File: config.mk
export PLATFORM = ihp-sg13g2
export DESIGN_NAME = fetch_ibuf
export DESIGN_NICKNAME = d
export VERILOG_FILES = /design/src/rtl/fetch_ibuf.sv
export SDC_FILE = /design/constraint.sdc
export NUM_CORES = 1
export LEC_CHECK = 0
export ABC_AREA = 1
export BUFFER_PORTS_ARGS = -buffer_cell sg13g2_buf_2
export CORE_MARGIN = 20
export CORE_UTILIZATION = 33
export CTS_CLUSTER_SIZE = 8
export DETAILED_ROUTE_END_ITERATION = 6
export PLACE_DENSITY_LB_ADDON = 0.15
export SLEW_MARGIN = 20
export SYNTH_ARGS = -nofsm -noshare
export SYNTH_HDL_FRONTEND = slang
export SYNTH_SLANG_ARGS = --single-unit
export TNS_END_PERCENT = 20
File: constraint.sdc
create_clock -name clk -period 1.2 [get_ports clk]
set_clock_uncertainty 0.15 [all_clocks]
set_input_delay 0.06 -clock clk [delete_from_list [all_inputs] [get_ports clk]]
set_output_delay 0.06 -clock clk [all_outputs]
set_load 0.05 [all_outputs]
File: src/rtl/fetch_ibuf.sv
// Fetch-to-decode instruction buffer: DEPTH-entry FIFO with fetch-ID tagging and flush control.
// Optional same-cycle bypass of an empty buffer is enabled by defining FETCH_IBUF_BYPASS_EN.
module fetch_ibuf #(
   parameter int DEPTH = 4
) (
   input  logic        clk,
   input  logic        reset,
   input  logic        snoop_hit,
   input  logic        bco_valid,
   input  logic        f_valid,
   output logic        f_ready,
   input  logic [31:0] f_pc,
   input  logic [31:0] f_data,
   input  logic [1:0]  f_bp_pattern,
   input  logic        f_bp_taken,
   input  logic        f_bp_hit,
   input  logic [31:0] f_bp_target,
   input  logic        d_ready,
   output logic        o_valid,
   output logic [31:0] o_pc,
   output logic [7:0]  o_fid,
   output logic [31:0] o_data,
   output logic [1:0]  o_bp_pattern,
   output logic        o_bp_taken,
   output logic        o_bp_hit,
   output logic [31:0] o_bp_target
);
   localparam int AW = (DEPTH > 1) ? $clog2(DEPTH) : 1;
   localparam logic [AW:0] FULL_COUNT = (AW + 1)'(DEPTH);

   typedef struct packed {
      logic [31:0] pc;
      logic [31:0] data;
      logic [1:0]  bp_pattern;
      logic        bp_taken;
      logic        bp_hit;
      logic [31:0] bp_target;
      logic [7:0]  fid;
   } entry_t;

   entry_t        mem [DEPTH];
   entry_t        head;
   entry_t        wr_entry;
   logic [AW-1:0] rd_ptr_reg;
   logic [AW-1:0] wr_ptr_reg;
   logic [AW:0]   count_reg;
   logic [7:0]    fid_reg;
   logic          snoop_hit_reg;

   logic flush;
   logic empty;
   logic full;
   logic enq;
   logic deq;
   logic bypass;
   logic bypass_take;

   // The delayed snoop copy stretches a snoop flush to two cycles.
   assign flush = snoop_hit | snoop_hit_reg | bco_valid;
   assign empty = (count_reg == '0);
   assign full  = (count_reg == FULL_COUNT);
   assign head  = mem[rd_ptr_reg];

   assign f_ready  = ~full & ~flush & ~reset;
   assign wr_entry = '{pc: f_pc, data: f_data, bp_pattern: f_bp_pattern, bp_taken: f_bp_taken,
                       bp_hit: f_bp_hit, bp_target: f_bp_target, fid: fid_reg};

`ifdef FETCH_IBUF_BYPASS_EN
   assign bypass      = empty & f_valid & ~flush & ~reset;
   assign bypass_take = bypass & d_ready;
`else
   assign bypass      = 1'b0;
   assign bypass_take = 1'b0;
`endif

   // A bypassed instruction that decode takes immediately never touches storage.
   assign o_valid = (~empty | bypass) & ~flush & ~reset;
   assign enq     = f_valid & f_ready & ~bypass_take;
   assign deq     = o_valid & d_ready & ~empty;

   always_comb begin
      o_pc         = head.pc;
      o_fid        = head.fid;
      o_data       = head.data;
      o_bp_pattern = head.bp_pattern;
      o_bp_taken   = head.bp_taken;
      o_bp_hit     = head.bp_hit;
      o_bp_target  = head.bp_target;
      if (bypass) begin
         o_pc         = wr_entry.pc;
         o_fid        = wr_entry.fid;
         o_data       = wr_entry.data;
         o_bp_pattern = wr_entry.bp_pattern;
         o_bp_taken   = wr_entry.bp_taken;
         o_bp_hit     = wr_entry.bp_hit;
         o_bp_target  = wr_entry.bp_target;
      end
   end

   always_ff @(posedge clk) begin
      if (enq) begin
         mem[wr_ptr_reg] <= wr_entry;
      end
   end

   always_ff @(posedge clk) begin
      if (reset) begin
         snoop_hit_reg <= 1'b0;
         rd_ptr_reg    <= '0;
         wr_ptr_reg    <= '0;
         count_reg     <= '0;
         fid_reg       <= '0;
      end else begin
         snoop_hit_reg <= snoop_hit;
         if (enq | bypass_take) begin
            fid_reg <= fid_reg + 8'd1;
         end
         // Flush keeps fid_reg so fetch IDs stay monotonic across redirects.
         if (flush) begin
            rd_ptr_reg <= '0;
            wr_ptr_reg <= '0;
            count_reg  <= '0;
         end else begin
            if (enq) begin
               wr_ptr_reg <= wr_ptr_reg + 1'b1;
            end
            if (deq) begin
               rd_ptr_reg <= rd_ptr_reg + 1'b1;
            end
            count_reg <= count_reg + (AW + 1)'(enq) - (AW + 1)'(deq);
         end
      end
   end
endmodule

Word level (Yosys, flattened, before mapping)
Memory sizes are Yosys's and may differ from the RTL's. A register that Yosys moved wholly into a read port is not among the register bits. Cells that the tools add are included.

Bits of input ports: 106. Memory bits (read-only): 0. Word-level logic and storage cells: 31. Memories: 1. Latch bits: 0. Memory bits (writable): 432. Register bits: 16.

Shift operators: 0. $mul: 0. Divide/modulo/power cells: 0. Add/subtract/negate cells: 5. Bitwise operators: 13. Reduce and logical (&&, ||, !) cells: 2. Muxes and demuxes: 4. Order comparisons: 0. Eq/ne operators: 1.

Memories: mem (depth 4, bits a word 108, rd ports 1, clocked after memory_dff 1, wr ports 1, line 41) `entry_t mem [DEPTH];`.

Operators by type and width (count): 8-bit by 1-bit adder with 8-bit output, second input constant (1); 1-bit AND (7); 2-bit by 1-bit adder with 2-bit output, second input constant (2); 2-bit 2-to-1 mux (2); 1-bit NOT (4); 3-bit by 1-bit adder with 3-bit output (1); 3-bit == test, second input constant (1); 3-bit logical NOT (1); 3-bit by 1-bit subtractor with 3-bit output (1); 1-bit 2-to-1 mux (2); 1-bit bitwise OR (2); 2-bit OR reduction (1).

Depth between registers and ports, before layout
Gate-level depths: netlist of run 1.

Word-level depth: 9. Gate-level depth with buffers: 13. Gate-level depth less buffers: 10.

Worst setup path before layout of run 1
Ideal clock, no wire load.

Kind: register to register. From: register snoop_hit_reg. To: register count_reg[2]. Slack: -125 ps. Library setup time: 123 ps. Cell stages (with the launch flop): 12. Arrival time: 1052 ps. Required time: 927 ps. Clock period less this slack: 1325 ps. Cell sequence: dfrbpq_1 -> nor2_2 -> nand2_1 -> buf_4 -> nor2_2 -> nand2_1 -> xnor2_1 -> nor2_2 -> nand2_2 -> nand2_1 -> nand2_1 -> a21oi_1.

Cells in the longest elaborated chain, start to end: 8.

Ends and longest elaborated chain: from (decl) (line 48) `logic snoop_hit_reg;`; from (signal assigned) (line 114) `snoop_hit_reg <= snoop_hit;`; 1-bit bitwise OR (2 in series) (line 59) `assign flush = snoop_hit | snoop_hit_reg | bco_valid;`; 1-bit NOT (line 77) `assign o_valid = (~empty | bypass) & ~flush & ~reset;`; 1-bit AND (2 in series) (line 77); named net o_valid (line 19) `output logic o_valid,`; 1-bit AND (2 in series) (line 79) `assign deq = o_valid & d_ready & ~empty;`; 3-bit by 1-bit subtractor with 3-bit output (line 130) `count_reg <= count_reg + (AW + 1)'(enq) - (AW + 1)'(deq);`; to (signal assigned) (line 130); to (decl) (line 46) `logic [AW:0] count_reg;`.

The timed path passes the listed nets, and every way through them passes these cells. A chain may end at the register's enable or synchronous reset.

Worst setup path after layout of run 1
From: register snoop_hit_reg. To: memory mem[1][90] in the netlist's numbering.

Cells in the longest elaborated chain, start to end: 8.

Ends and longest elaborated chain: 1-bit bitwise OR (2 in series) (line 59); 1-bit NOT (line 64) `assign f_ready = ~full & ~flush & ~reset;`; 1-bit AND (2 in series) (line 64); 1-bit AND (line 78) `assign enq = f_valid & f_ready & ~bypass_take;`; 1-bit 2-to-1 mux (line 101) `if (enq) begin`; 1-bit 2-to-1 mux (implied by the code) (line 102) `mem[wr_ptr_reg] <= wr_entry;`; to (decl) (line 41).

No other way between the ends.

==> results by group, run 1 <==
Clocking
  – CTS clk-pin slew, worst paths: 0.03 ns
  – Max clock buf depth: 3
  – Clock network latency to the later pin of the worst-skew pair: 0.33 ns
  – CTS Root Buffer Type: buf_16
  – Post-cts hold buffer count: 104
  – Number of buffers inserted during clock tree synthesis: 74
  – H-Tree Level Count: 4
  – Number of sinks handled by clock tree synthesis: 450
  – Clock tree from TritonCTS: done

Floorplan
  – Area inside the core boundary: 112000 µm²
  – Total number of tap cells: 0
  – Starting Density: 33.4%
  – Y dimension of the die: 376 µm
  – Chip width: 376 µm
  – Cell row count: 88
  – Die Area: 142000 µm²
  – Top Ports: 216

Power and ir drop
  – Power spent charging and discharging nets: 7.47 mW
  – Power share of the combinational group: 11.1%
  – Power density normalized to cell area: 711 nW/µm²
  – Final Power: 40.7 mW
  – Total internal power: 33.2 mW
  – Seq pwr share: 52.8%
  – Max VDD drop: 0.0154 V
  – Net switching fraction of the power: 18.4%
  – Static leakage: 3940 nW
  – Part of the power in the clock network: 36.1%

Outcome
  – Run status: finished with violations
  – Failing checks: fanout limit, setup timing

Routing
  – Total via count in the routed design: 17600
  – Via-to-Cell Ratio: 5.34
  – Drt wl/cell: 25.0 µm
  – Number of detailed-route iterations in the first pass: 4
  – Number of DRC violations after detailed routing: 0
  – WL final: 82400 µm
  – Iteration-0 DRC Markers: 674
  – DRT antenna net count: 0

Synthesis
  – Register bit count reported by yosys: 450
  – Post-synth top flop: dfrbpq_1
  – Sequential area share after synthesis: 59.1%
  – Mean area per synthesized cell: 16.8 µm²
  – Post-synth design cell area: 37300 µm²
  – Count of unique library cells instantiated by Yosys: 23
  – Instance count of the mapped netlist: 2224
  – Area share of the leading cell type in the synthesized netlist: 59.1%
  – Yosys warnings: 1
  – Synth area leaders: dfrbpq_1 59%, nand2_1 13%, o21ai_1 11%, a21oi_1 5.3%, a22oi_1 3.1%
  – Cell taking the most area after synthesis: dfrbpq_1

Placement
  – Routability cong.: 0.515
  – Placed cell count: 3062
  – Number of port buffers: 215
  – Hpwl dp: 60900 µm

STA
  – Relative slew margins: 89.7%
  – Share of the clock period used by the worst path: 128%
  – Smallest setup slack after layout: -0.341 ns
  – Max-fanout violation count: 1
  – Unrepaired setup endpoints after global routing: yes
  – Pin slew with the least headroom to its limit: 0.257 ns
  – Highest attainable clock frequency: 0.649 GHz
  – Final slew viol count: 0
  – Final number of hold-violating endpoints: 0
  – Final setup fails: 555
  – Final critical-path required period: 1.54 ns

Setup path
  – Sort of element at the start of the critical path: flip-flop
  – Worst R2R End: mem[1][90]
  – Worst setup path class: reg -> reg
  – Cell depth of the worst flop-to-flop path: 13
  – Data arrival time at the worst-slack endpoint: 1.60 ns
  – Max FO, Critical Path: 8
  – CP required: 1.26 ns
  – Capturing element type of the critical path: flip-flop
  – Setup slack of the most critical reg-to-reg path: -0.34 ns
  – Startpoint of the worst-slack reg-to-reg timing path: snoop_hit_reg

GRT
  – Antenna violations before repair: 0
  – Global-route wire length before repair: 124000 µm
  – Final global-route overflow total: 0
  – Vias in the first global route: 18300
  – Overall routing resource usage: 7.34%
  – Largest net degree at the start of global routing: 17

Layout
  – Post-route insts no fill: 3291
  – # diodes: 0
  – Flip-flop count of the largest register after layout: 432
  – Nets: 3391
  – Share of post-route cells with drive strength above 1: 22.7%
  – Area Overhead vs Synth: 53.3%

Min path
  – Number of stages on the worst hold path: 7
  – Hold endpoint: wr_ptr_reg[0]
  – Hold path startpoint: f_valid
  – Hold Path Class: in -> reg

Run
  – Max Cap Viol: 0
## through the flow
step / setup slack (ns) / instance area [µm²] / hold slack [ns] / util [%] / setup TNS, ns
floorplan: -0.125 / 40800 / -0.000976 / - / -30.90
global placement: -0.277 / 45000 / 0.127 / 40.3 / -102.87
detailed placement: -0.543 / 45100 / 0.130 / 40.3 / -125.30
CTS: -0.364 / 54000 / -0.0813 / 48.3 / -162.61
global route: -0.449 / 57200 / -0.0306 / 51.2 / -195.95
finish: -0.341 / 57200 / 0.0264 / 51.2 / -127.72
## power by group through the flow
stage	registers, mW	logic, mW	clock network, mW
finish	21.5	4.50	14.7
detailed placement	21.6	3.18	0
global placement	21.6	3.16	0
global route	21.5	4.83	15.6
CTS	21.5	4.28	15.0
floorplan	21.6	2.14	0
## cell type report
class                   instances  area [µm²]
clock buffers                  82        3720
repair buffers                711       14500
fillers                      6161       54600
inverters                     125         711
flip-flops and latches        450       22000
multi-input cells            1473       12900
tie cells                     450        3270
## critical path, stage by stage (launching register included)
cell and delay (ns):
dfrbpq_1 0.17, nor2_2 0.07, inv_2 0.04, nor2_2 0.09, nand3_1 0.10, buf_4 0.11
nor2_2 0.10, nand2_2 0.12, buf_8 0.13, buf_16 0.09, buf_1 0.07, buf_4 0.09
nand2_1 0.05, o21ai_1 0.05
## kinds of logic (layout without fill, tap and decap cells)
logic type / Yosys count / in the layout / synth area share (%)
flip-flops: 450 / 450 / 59.1
XOR/XNOR: 3 / 3 / 0.117
buffers and inverters: 300 / 918 / 7.71
other: 1 / 450 / 0.0194
AND/OR/NAND/NOR: 711 / 711 / 14.1
AO/OA/AOI/OAI: 759 / 759 / 19.0
## placed cells by master (no fill, tap or decap), types with 48 or more instances in the layout
cell type | netlist | final
a21oi_1 | 217 | 155
a21oi_2 | 0 | 62
a22oi_1 | 108 | 108
buf_1 | 65 | 77
buf_16 | 0 | 192
buf_2 | 36 | 151
buf_4 | 39 | 48
buf_8 | 35 | 221
dfrbpq_1 | 450 | 448
dlygate4sd3_1 | 0 | 104
inv_1 | 123 | 120
nand2_1 | 657 | 609
nand2_2 | 4 | 52
o21ai_1 | 434 | 434
tiehi | 1 | 450
## worst max-delay path by stage
stage	startpoint	to	slack [ns]	depth (start not counted)
final	snoop_hit_reg	mem[1][90]	-0.34	13
after floorplan	snoop_hit_reg	count_reg[2]	-0.13	11
after global placement	snoop_hit_reg	mem[2][4]	-0.28	11
after global routing	snoop_hit_reg	mem[3][88]	-0.45	11
after detailed placement	snoop_hit_reg	mem[0][93]	-0.54	12
after CTS	flip-flop	o_bp_target[7]	-0.36	7
## Yosys cell counts (4+ instances only)
cell type  count
nor3_1        16
buf_4         39
nor2_1        16
buf_8         35
o21ai_1      434
nand3_1        5
nand2_2        4
buf_2         36
inv_1        123
dfrbpq_1     450
nor2_2         5
nand2_1      657
a22oi_1      108
nor2b_1        4
buf_1         65
a21oi_1      217
## layer usage
metal	wire length [µm]	GRT usage (%)	vias up
Metal5	9	0	-
Metal4	935	0	2
Metal3	36900	12.4	178
Metal2	44500	17.5	7887
Metal1	-	-	9508
## timing repair
item | CTS | global route
resized for setup | 415 | 310
pin swaps | 85 | 80
setup endpoints to repair | 557 | 559
setup buffers | 19 | 26
cloned | 0 | 0
endpoints found under the hold margin | 407 | 1
Power figures use the tool's default switching activity.
==> inputs of run 2 (changes only) <==
Settings changed: CORE_UTILIZATION 33 to 54, CTS_BUF_LIST set to sg13g2_buf_4 sg13g2_buf_8.
==> run 2 against run 1 <==
Global-route usage rose by 4.0 points. Via count grew 11%. Largest cell class unchanged. The run ends with hold timing, fanout limit, setup timing unresolved. Die area is 35% lower. Clock power fell by 40%. Highest routed layer unchanged. Sequential share of layout area increased by 1.4 points. Sequential cell count is the same. Non-clock buffer count rose by 32. Setup slack improved by 0.0021 ns. Sequential power is essentially flat. Core utilization grew 31 points. Critical endpoint is now mem[0][76].
==> results by group, run 2 (synthesis results as in run 1) <==
Outcome
  – Run status: finished with violations
  – Failing checks: hold timing, fanout limit, setup timing

Placement
  – Hpwl dp: 56700 µm
  – Number of port buffers: 215
  – Routability cong.: 0.526
  – Placed cell count: 3082

STA
  – Max-fanout violation count: 1
  – Final critical-path required period: 1.54 ns
  – WHS: -0.00621 ns
  – Relative slew margins: 89.1%
  – Pin slew with the least headroom to its limit: 0.273 ns
  – Share of the clock period used by the worst path: 128%
  – Highest attainable clock frequency: 0.650 GHz
  – Final setup fails: 555
  – Final total negative setup slack: -128.39 ns
  – Final number of hold-violating endpoints: 1
  – Final slew viol count: 0
  – Smallest setup slack after layout: -0.339 ns
  – Unrepaired setup endpoints after global routing: yes

Layout
  – # diodes: 0
  – Post-route core utilization: 81.8%
  – Layout filler cell count: 2277
  – Flip-flop count of the largest register after layout: 432
  – Post-route insts no fill: 3324
  – Area Overhead vs Synth: 47.8%
  – FF/Latch Area: 22000 µm²
  – Share of post-route cells with drive strength above 1: 23.8%
  – Leading cell type in the layout, fill and taps excluded: nand2_1
  – Commonest non-fill, non-tap cells in the layout: 588 x nand2_1, 450 x tiehi, 448 x dfrbpq_1, 434 x o21ai_1, 302 x buf_8
  – Area taken by multi-input logic gates: 13100 µm²
  – Nets: 3423

Power and ir drop
  – Final Power: 34.9 mW
  – Max VDD drop: 0.0132 V
  – Power density normalized to cell area: 632 nW/µm²
  – Power share of the combinational group: 13.0%
  – Static leakage: 1350 nW
  – Net switching fraction of the power: 19.1%
  – Seq pwr share: 61.7%
  – Part of the power in the clock network: 25.3%
  – Total internal power: 28.2 mW
  – Power spent charging and discharging nets: 6.65 mW

Clocking
  – Number of buffers inserted during clock tree synthesis: 74
  – CTS clk-pin slew, worst paths: 0.04 ns
  – CTS Root Buffer Type: buf_8
  – Clock tree from TritonCTS: done
  – H-Tree Level Count: 4
  – Clock network latency to the later pin of the worst-skew pair: 0.34 ns
  – Max clock buf depth: 3
  – Post-cts hold buffer count: 104
  – Number of sinks handled by clock tree synthesis: 450

Min path
  – Hold Path Class: in -> reg

Setup path
  – Buffers plus inverters on the worst setup path: 9
  – Max FO, Critical Path: 8
  – Cell family with the largest share of critical-path delay: buffers and inverters
  – Data arrival time at the worst-slack endpoint: 1.58 ns
  – CP required: 1.24 ns
  – Capturing element type of the critical path: flip-flop
  – Critical Path, Cell by Cell: buf_2 -> dlygate4sd3_1 -> nor2_2 -> inv_2 -> nor2_2 -> nand3_1 -> buf_1 -> inv_2 -> nand3_1 -> buf_8 -> buf_16 -> buf_16 -> buf_8 -> o21ai_1
  – Setup slack of the most critical reg-to-reg path: -0.32 ns
  – Worst setup path class: in -> reg
  – Sort of element at the start of the critical path: primary input
  – Crit path max-delay cell type: dlygate4sd3_1
  – Max stage delay on crit path: 0.40 ns

Routing
  – Number of DRC violations after detailed routing: 0
  – Drt wl/cell: 26.7 µm
  – Iteration-0 DRC Markers: 1245
  – Via-to-Cell Ratio: 5.84
  – WL final: 88800 µm
  – Total via count in the routed design: 19400
  – Number of detailed-route iterations in the first pass: 5
  – DRT antenna net count: 0

Floorplan
  – Cell row count: 68
  – Die Area: 91700 µm²
  – Total number of tap cells: 0
  – Chip width: 303 µm
  – Y dimension of the die: 303 µm
  – Starting Density: 55.3%
  – Top Ports: 216
  – Area inside the core boundary: 67500 µm²

Run
  – Max Cap Viol: 0

GRT
  – Global-route wire length before repair: 126000 µm
  – Final global-route overflow total: 0
  – Vias in the first global route: 18500
  – Largest net degree at the start of global routing: 17
  – Antenna violations before repair: 0
  – Overall routing resource usage: 11.3%
==> run 2: cell types whose count changed in the layout (fill, tap and decap cells not counted), moves of 7 or more <==
| cell | delta |
|---|---|
| a21oi_1 | -24 |
| buf_1 | +27 |
| buf_8 | +81 |
| nand2_2 | +21 |
| buf_2 | +17 |
| buf_4 | +7 |
| buf_16 | -101 |
| a21oi_2 | +24 |
| nand2_1 | -21 |
==> run 2: repair_timing <==
action	in CTS	in global routing
setup buffers	32	27
gates cloned	0	0
pin swaps	70	86
resized for setup	466	259
hold endpoints to repair	406	2
endpoints found under the setup margin	555	559
==> run 2: worst register-to-register path, stage delays in order (launching register included) <==
cell and delay [ns]:
dfrbpq_1 0.18, nor2_2 0.07, inv_2 0.04, nor2_2 0.05, nand3_1 0.11, buf_1 0.11
inv_2 0.04, nand3_1 0.13, buf_8 0.14, buf_16 0.09, buf_16 0.08, buf_8 0.09
o21ai_1 0.12
==> run 2: metal layers <==
metal | track usage (%) | wire, µm
Metal5 | 0 | 13
Metal4 | 0.421 | 5460
Metal3 | 16.3 | 33800
Metal2 | 29.9 | 49500
==> run 2: cell type report <==
| cell class | instances | area share [%] |
|---|---|---|
| sequential | 450 | 40.0 |
| inverter | 125 | 1.27 |
| timing repair buffer | 743 | 25.6 |
| tie | 450 | 5.92 |
| multi-input combinational | 1473 | 23.8 |
| clock inverter | 2 | 0.0296 |
| clock buffer | 81 | 3.46 |
==> run 2: worst paths after layout <==
kind / startpoint / end / depth (start not counted)
worst max register to register: snoop_hit_reg / mem[0][76] / 12
worst min-delay path: bco_valid / count_reg[2] / 6
worst max-delay path: snoop_hit / mem[0][76] / 14
worst min register to register: mem[1][41] / mem[1][41] / 2
==> run 2: power by group through the flow <==
stage,Clock (mW),Combinational [mW],Sequential (mW)
after detailed placement,0,3.12,21.7
after global routing,9.41,4.80,21.5
after floorplan,0,2.14,21.6
after global placement,0,3.07,21.6
final,8.84,4.52,21.5
after CTS,8.81,4.22,21.5
==> run 2: stage by stage <==
stage          cell area, µm²  hold WS [ns]  setup slack, ns
6_report                55200      -0.00621           -0.339
5_1_grt                 55200       -0.0277           -0.436
4_1_cts                 52700       -0.0349           -0.328
3_5_place_dp            45100         0.129           -0.459
3_3_place_gp            45100         0.125           -0.214
2_1_floorplan           40800     -0.000976           -0.125
==> inputs of run 3 (changes only) <==
Settings changed: MAX_ROUTING_LAYER set to Metal4, SETUP_SLACK_MARGIN set to 0.4.
==> run 3 against run 2 <==
The run still ends with hold timing, fanout limit, setup timing unresolved. Sequential share of layout area fell by 0.59 points. Total power barely moved. Non-clock buffer count rose by 4. Register-to-register slack got worse by 0.04 ns. Sequential cell count did not move. Hold slack got worse by 0.0060 ns. Critical endpoint is now count_reg[1].
==> results by group, run 3 (synthesis results as in run 1) <==
Setup path
  – Sort of element at the start of the critical path: primary input
  – Max FO, Critical Path: 2
  – CP required: 1.27 ns
  – Data arrival time at the worst-slack endpoint: 1.65 ns
  – Startpoint of the worst-slack reg-to-reg timing path: snoop_hit_reg
  – Worst setup path class: in -> reg
  – Worst R2R End: count_reg[1]
  – Capturing element type of the critical path: flip-flop
  – Setup slack of the most critical reg-to-reg path: -0.36 ns
  – Cell depth of the worst flop-to-flop path: 18

Clocking
  – CTS Root Buffer Type: buf_8
  – Number of sinks handled by clock tree synthesis: 450
  – Post-cts hold buffer count: 103
  – CTS clk-pin slew, worst paths: 0.03 ns
  – Number of buffers inserted during clock tree synthesis: 74
  – Clock network latency to the later pin of the worst-skew pair: 0.34 ns
  – H-Tree Level Count: 4
  – Max clock buf depth: 3
  – Clock tree from TritonCTS: done

Run
  – Max Cap Viol: 0

Power and ir drop
  – Power density normalized to cell area: 622 nW/µm²
  – Total internal power: 28.2 mW
  – Max VDD drop: 0.0111 V
  – Power share of the combinational group: 13.0%
  – Power spent charging and discharging nets: 6.64 mW
  – Net switching fraction of the power: 19.1%
  – Static leakage: 1330 nW
  – Seq pwr share: 61.7%
  – Part of the power in the clock network: 25.3%

STA
  – Final setup fails: 555
  – Final number of hold-violating endpoints: 2
  – Final critical-path required period: 1.58 ns
  – Highest attainable clock frequency: 0.631 GHz
  – Smallest setup slack after layout: -0.384 ns
  – Unrepaired setup endpoints after global routing: yes
  – Final slew viol count: 0
  – Pin slew with the least headroom to its limit: 0.247 ns
  – Relative slew margins: 90.1%
  – WHS: -0.0122 ns
  – Share of the clock period used by the worst path: 132%
  – Max-fanout violation count: 1

Floorplan
  – Chip width: 303 µm
  – Top Ports: 216
  – Total number of tap cells: 0
  – Y dimension of the die: 303 µm
  – Area inside the core boundary: 67500 µm²
  – Die Area: 91700 µm²
  – Starting Density: 55.3%
  – Cell row count: 68

Placement
  – Number of port buffers: 215
  – Worst setup timing slack at the placement stage: -0.459 ns
  – Post-detailed-placement cell area: 45100 µm²
  – Hpwl dp: 56700 µm
  – Routability cong.: 0.653

Min path
  – Number of stages on the worst hold path: 6
  – Hold Path Class: in -> reg
  – Hold path startpoint: d_ready
  – Hold endpoint: rd_ptr_reg[0]

Routing
  – Number of detailed-route iterations in the first pass: 5
  – Total via count in the routed design: 19400
  – Detailed-routed wire length on Metal3: 33600 µm
  – Iteration-0 DRC Markers: 1405
  – Wire length on Metal2: 51000 µm
  – Number of DRC violations after detailed routing: 0
  – WL final: 89500 µm
  – Via-to-Cell Ratio: 5.84
  – Metal4 Routed Length: 4860 µm
  – DRT antenna net count: 0
  – Drt wl/cell: 26.9 µm

GRT
  – Global-route wire length before repair: 127000 µm
  – Final global-route overflow total: 0
  – Antenna violations before repair: 0
  – Largest net degree at the start of global routing: 17
  – Vias in the first global route: 18500
  – Overall routing resource usage: 15.6%

Layout
  – Post-route cell area: 56000 µm²
  – Nets: 3427
  – Flip-flop count of the largest register after layout: 432
  – Area Overhead vs Synth: 50.0%
  – # diodes: 0
  – Commonest non-fill, non-tap cells in the layout: 597 x nand2_1, 450 x tiehi, 448 x dfrbpq_1, 434 x o21ai_1, 309 x buf_8
  – Leading cell type in the layout, fill and taps excluded: nand2_1
  – Share of post-route cells with drive strength above 1: 24.4%

Outcome
  – Failing checks: hold timing, fanout limit, setup timing
  – Run status: finished with violations
run 3: cell count changes in the layout (fill, tap and decap cells not counted), sizes merged:
cell,previous run,this run
buf,720,725
dlygate4sd3,104,103
run 3: worst max-delay path by stage:
stage,from,endpoint,cells after the start
after floorplan,snoop_hit_reg,count_reg[2],11
after global placement,snoop_hit_reg,mem[3][7],10
after detailed placement,snoop_hit_reg,mem[0][98],11
after CTS,flip-flop,o_data[9],7
after global routing,snoop_hit_reg,count_reg[1],18
final,snoop_hit,count_reg[1],20
run 3: metrics by stage:
stage / std cells / hold slack [ns] / TNS (ns) / util (%) / total power, mW
2_1_floorplan: 2673 / -0.000976 / -30.90 / - / 23.7
4_1_cts: 3300 / -0.0487 / -119.72 / 78.0 / 34.5
3_5_place_dp: 3082 / 0.129 / -115.51 / 66.8 / 24.8
3_3_place_gp: 3077 / 0.125 / -74.10 / 66.8 / 24.7
6_report: 3328 / -0.0122 / -144.31 / 83.0 / 34.9
5_1_grt: 3328 / -0.0209 / -188.56 / 83.0 / 35.7
run 3: critical path, cell delays in order:
cell and delay, ns:
buf_2 0.06, dlygate4sd3_1 0.40, nor2_2 0.08, inv_2 0.04, nor2_2 0.05, buf_1 0.07, buf_1 0.06, buf_1 0.06
buf_1 0.06, buf_1 0.06, buf_1 0.07, buf_1 0.08, buf_1 0.07, buf_1 0.06, buf_1 0.06, buf_1 0.07
buf_1 0.06, buf_1 0.07, o21ai_1 0.05, nor2b_1 0.06
run 3: layout make-up:
| cell class | instances | area [µm²] |
|---|---|---|
| Clock buffer | 81 | 1910 |
| Clock inverter | 2 | 16.3 |
| Fill cell | 2145 | 11500 |
| Inverter | 125 | 700 |
| Multi-Input combinational cell | 1473 | 13200 |
| Sequential cell | 450 | 22000 |
| Tie cell | 450 | 3270 |
| Timing Repair Buffer | 747 | 14900 |
run 3: timing repair:
item | 4_1_cts | 5_1_grt
pin swaps | 67 | 93
hold endpoints to repair | 406 | 4
resized for setup | 450 | 330
setup endpoints to repair | 559 | 559
setup buffers | 32 | 28
run 3: layer usage:
layer	GRT usage, %	part of all wire [%]	up-vias
Metal5	-	0	-
Metal4	0.333	5.4	0
Metal3	16.3	38	760
Metal2	29.9	57	9108
Metal1	-	-	9556
run 3: power groups by stage:
| stage | Combinational, mW | Sequential, mW | Clock, mW |
|---|---|---|---|
| after global placement | 3.07 | 21.6 | 0 |
| final | 4.53 | 21.5 | 8.83 |
| after detailed placement | 3.12 | 21.7 | 0 |
| after CTS | 4.20 | 21.5 | 8.81 |
| after global routing | 4.80 | 21.5 | 9.37 |
| after floorplan | 2.14 | 21.6 | 0 |
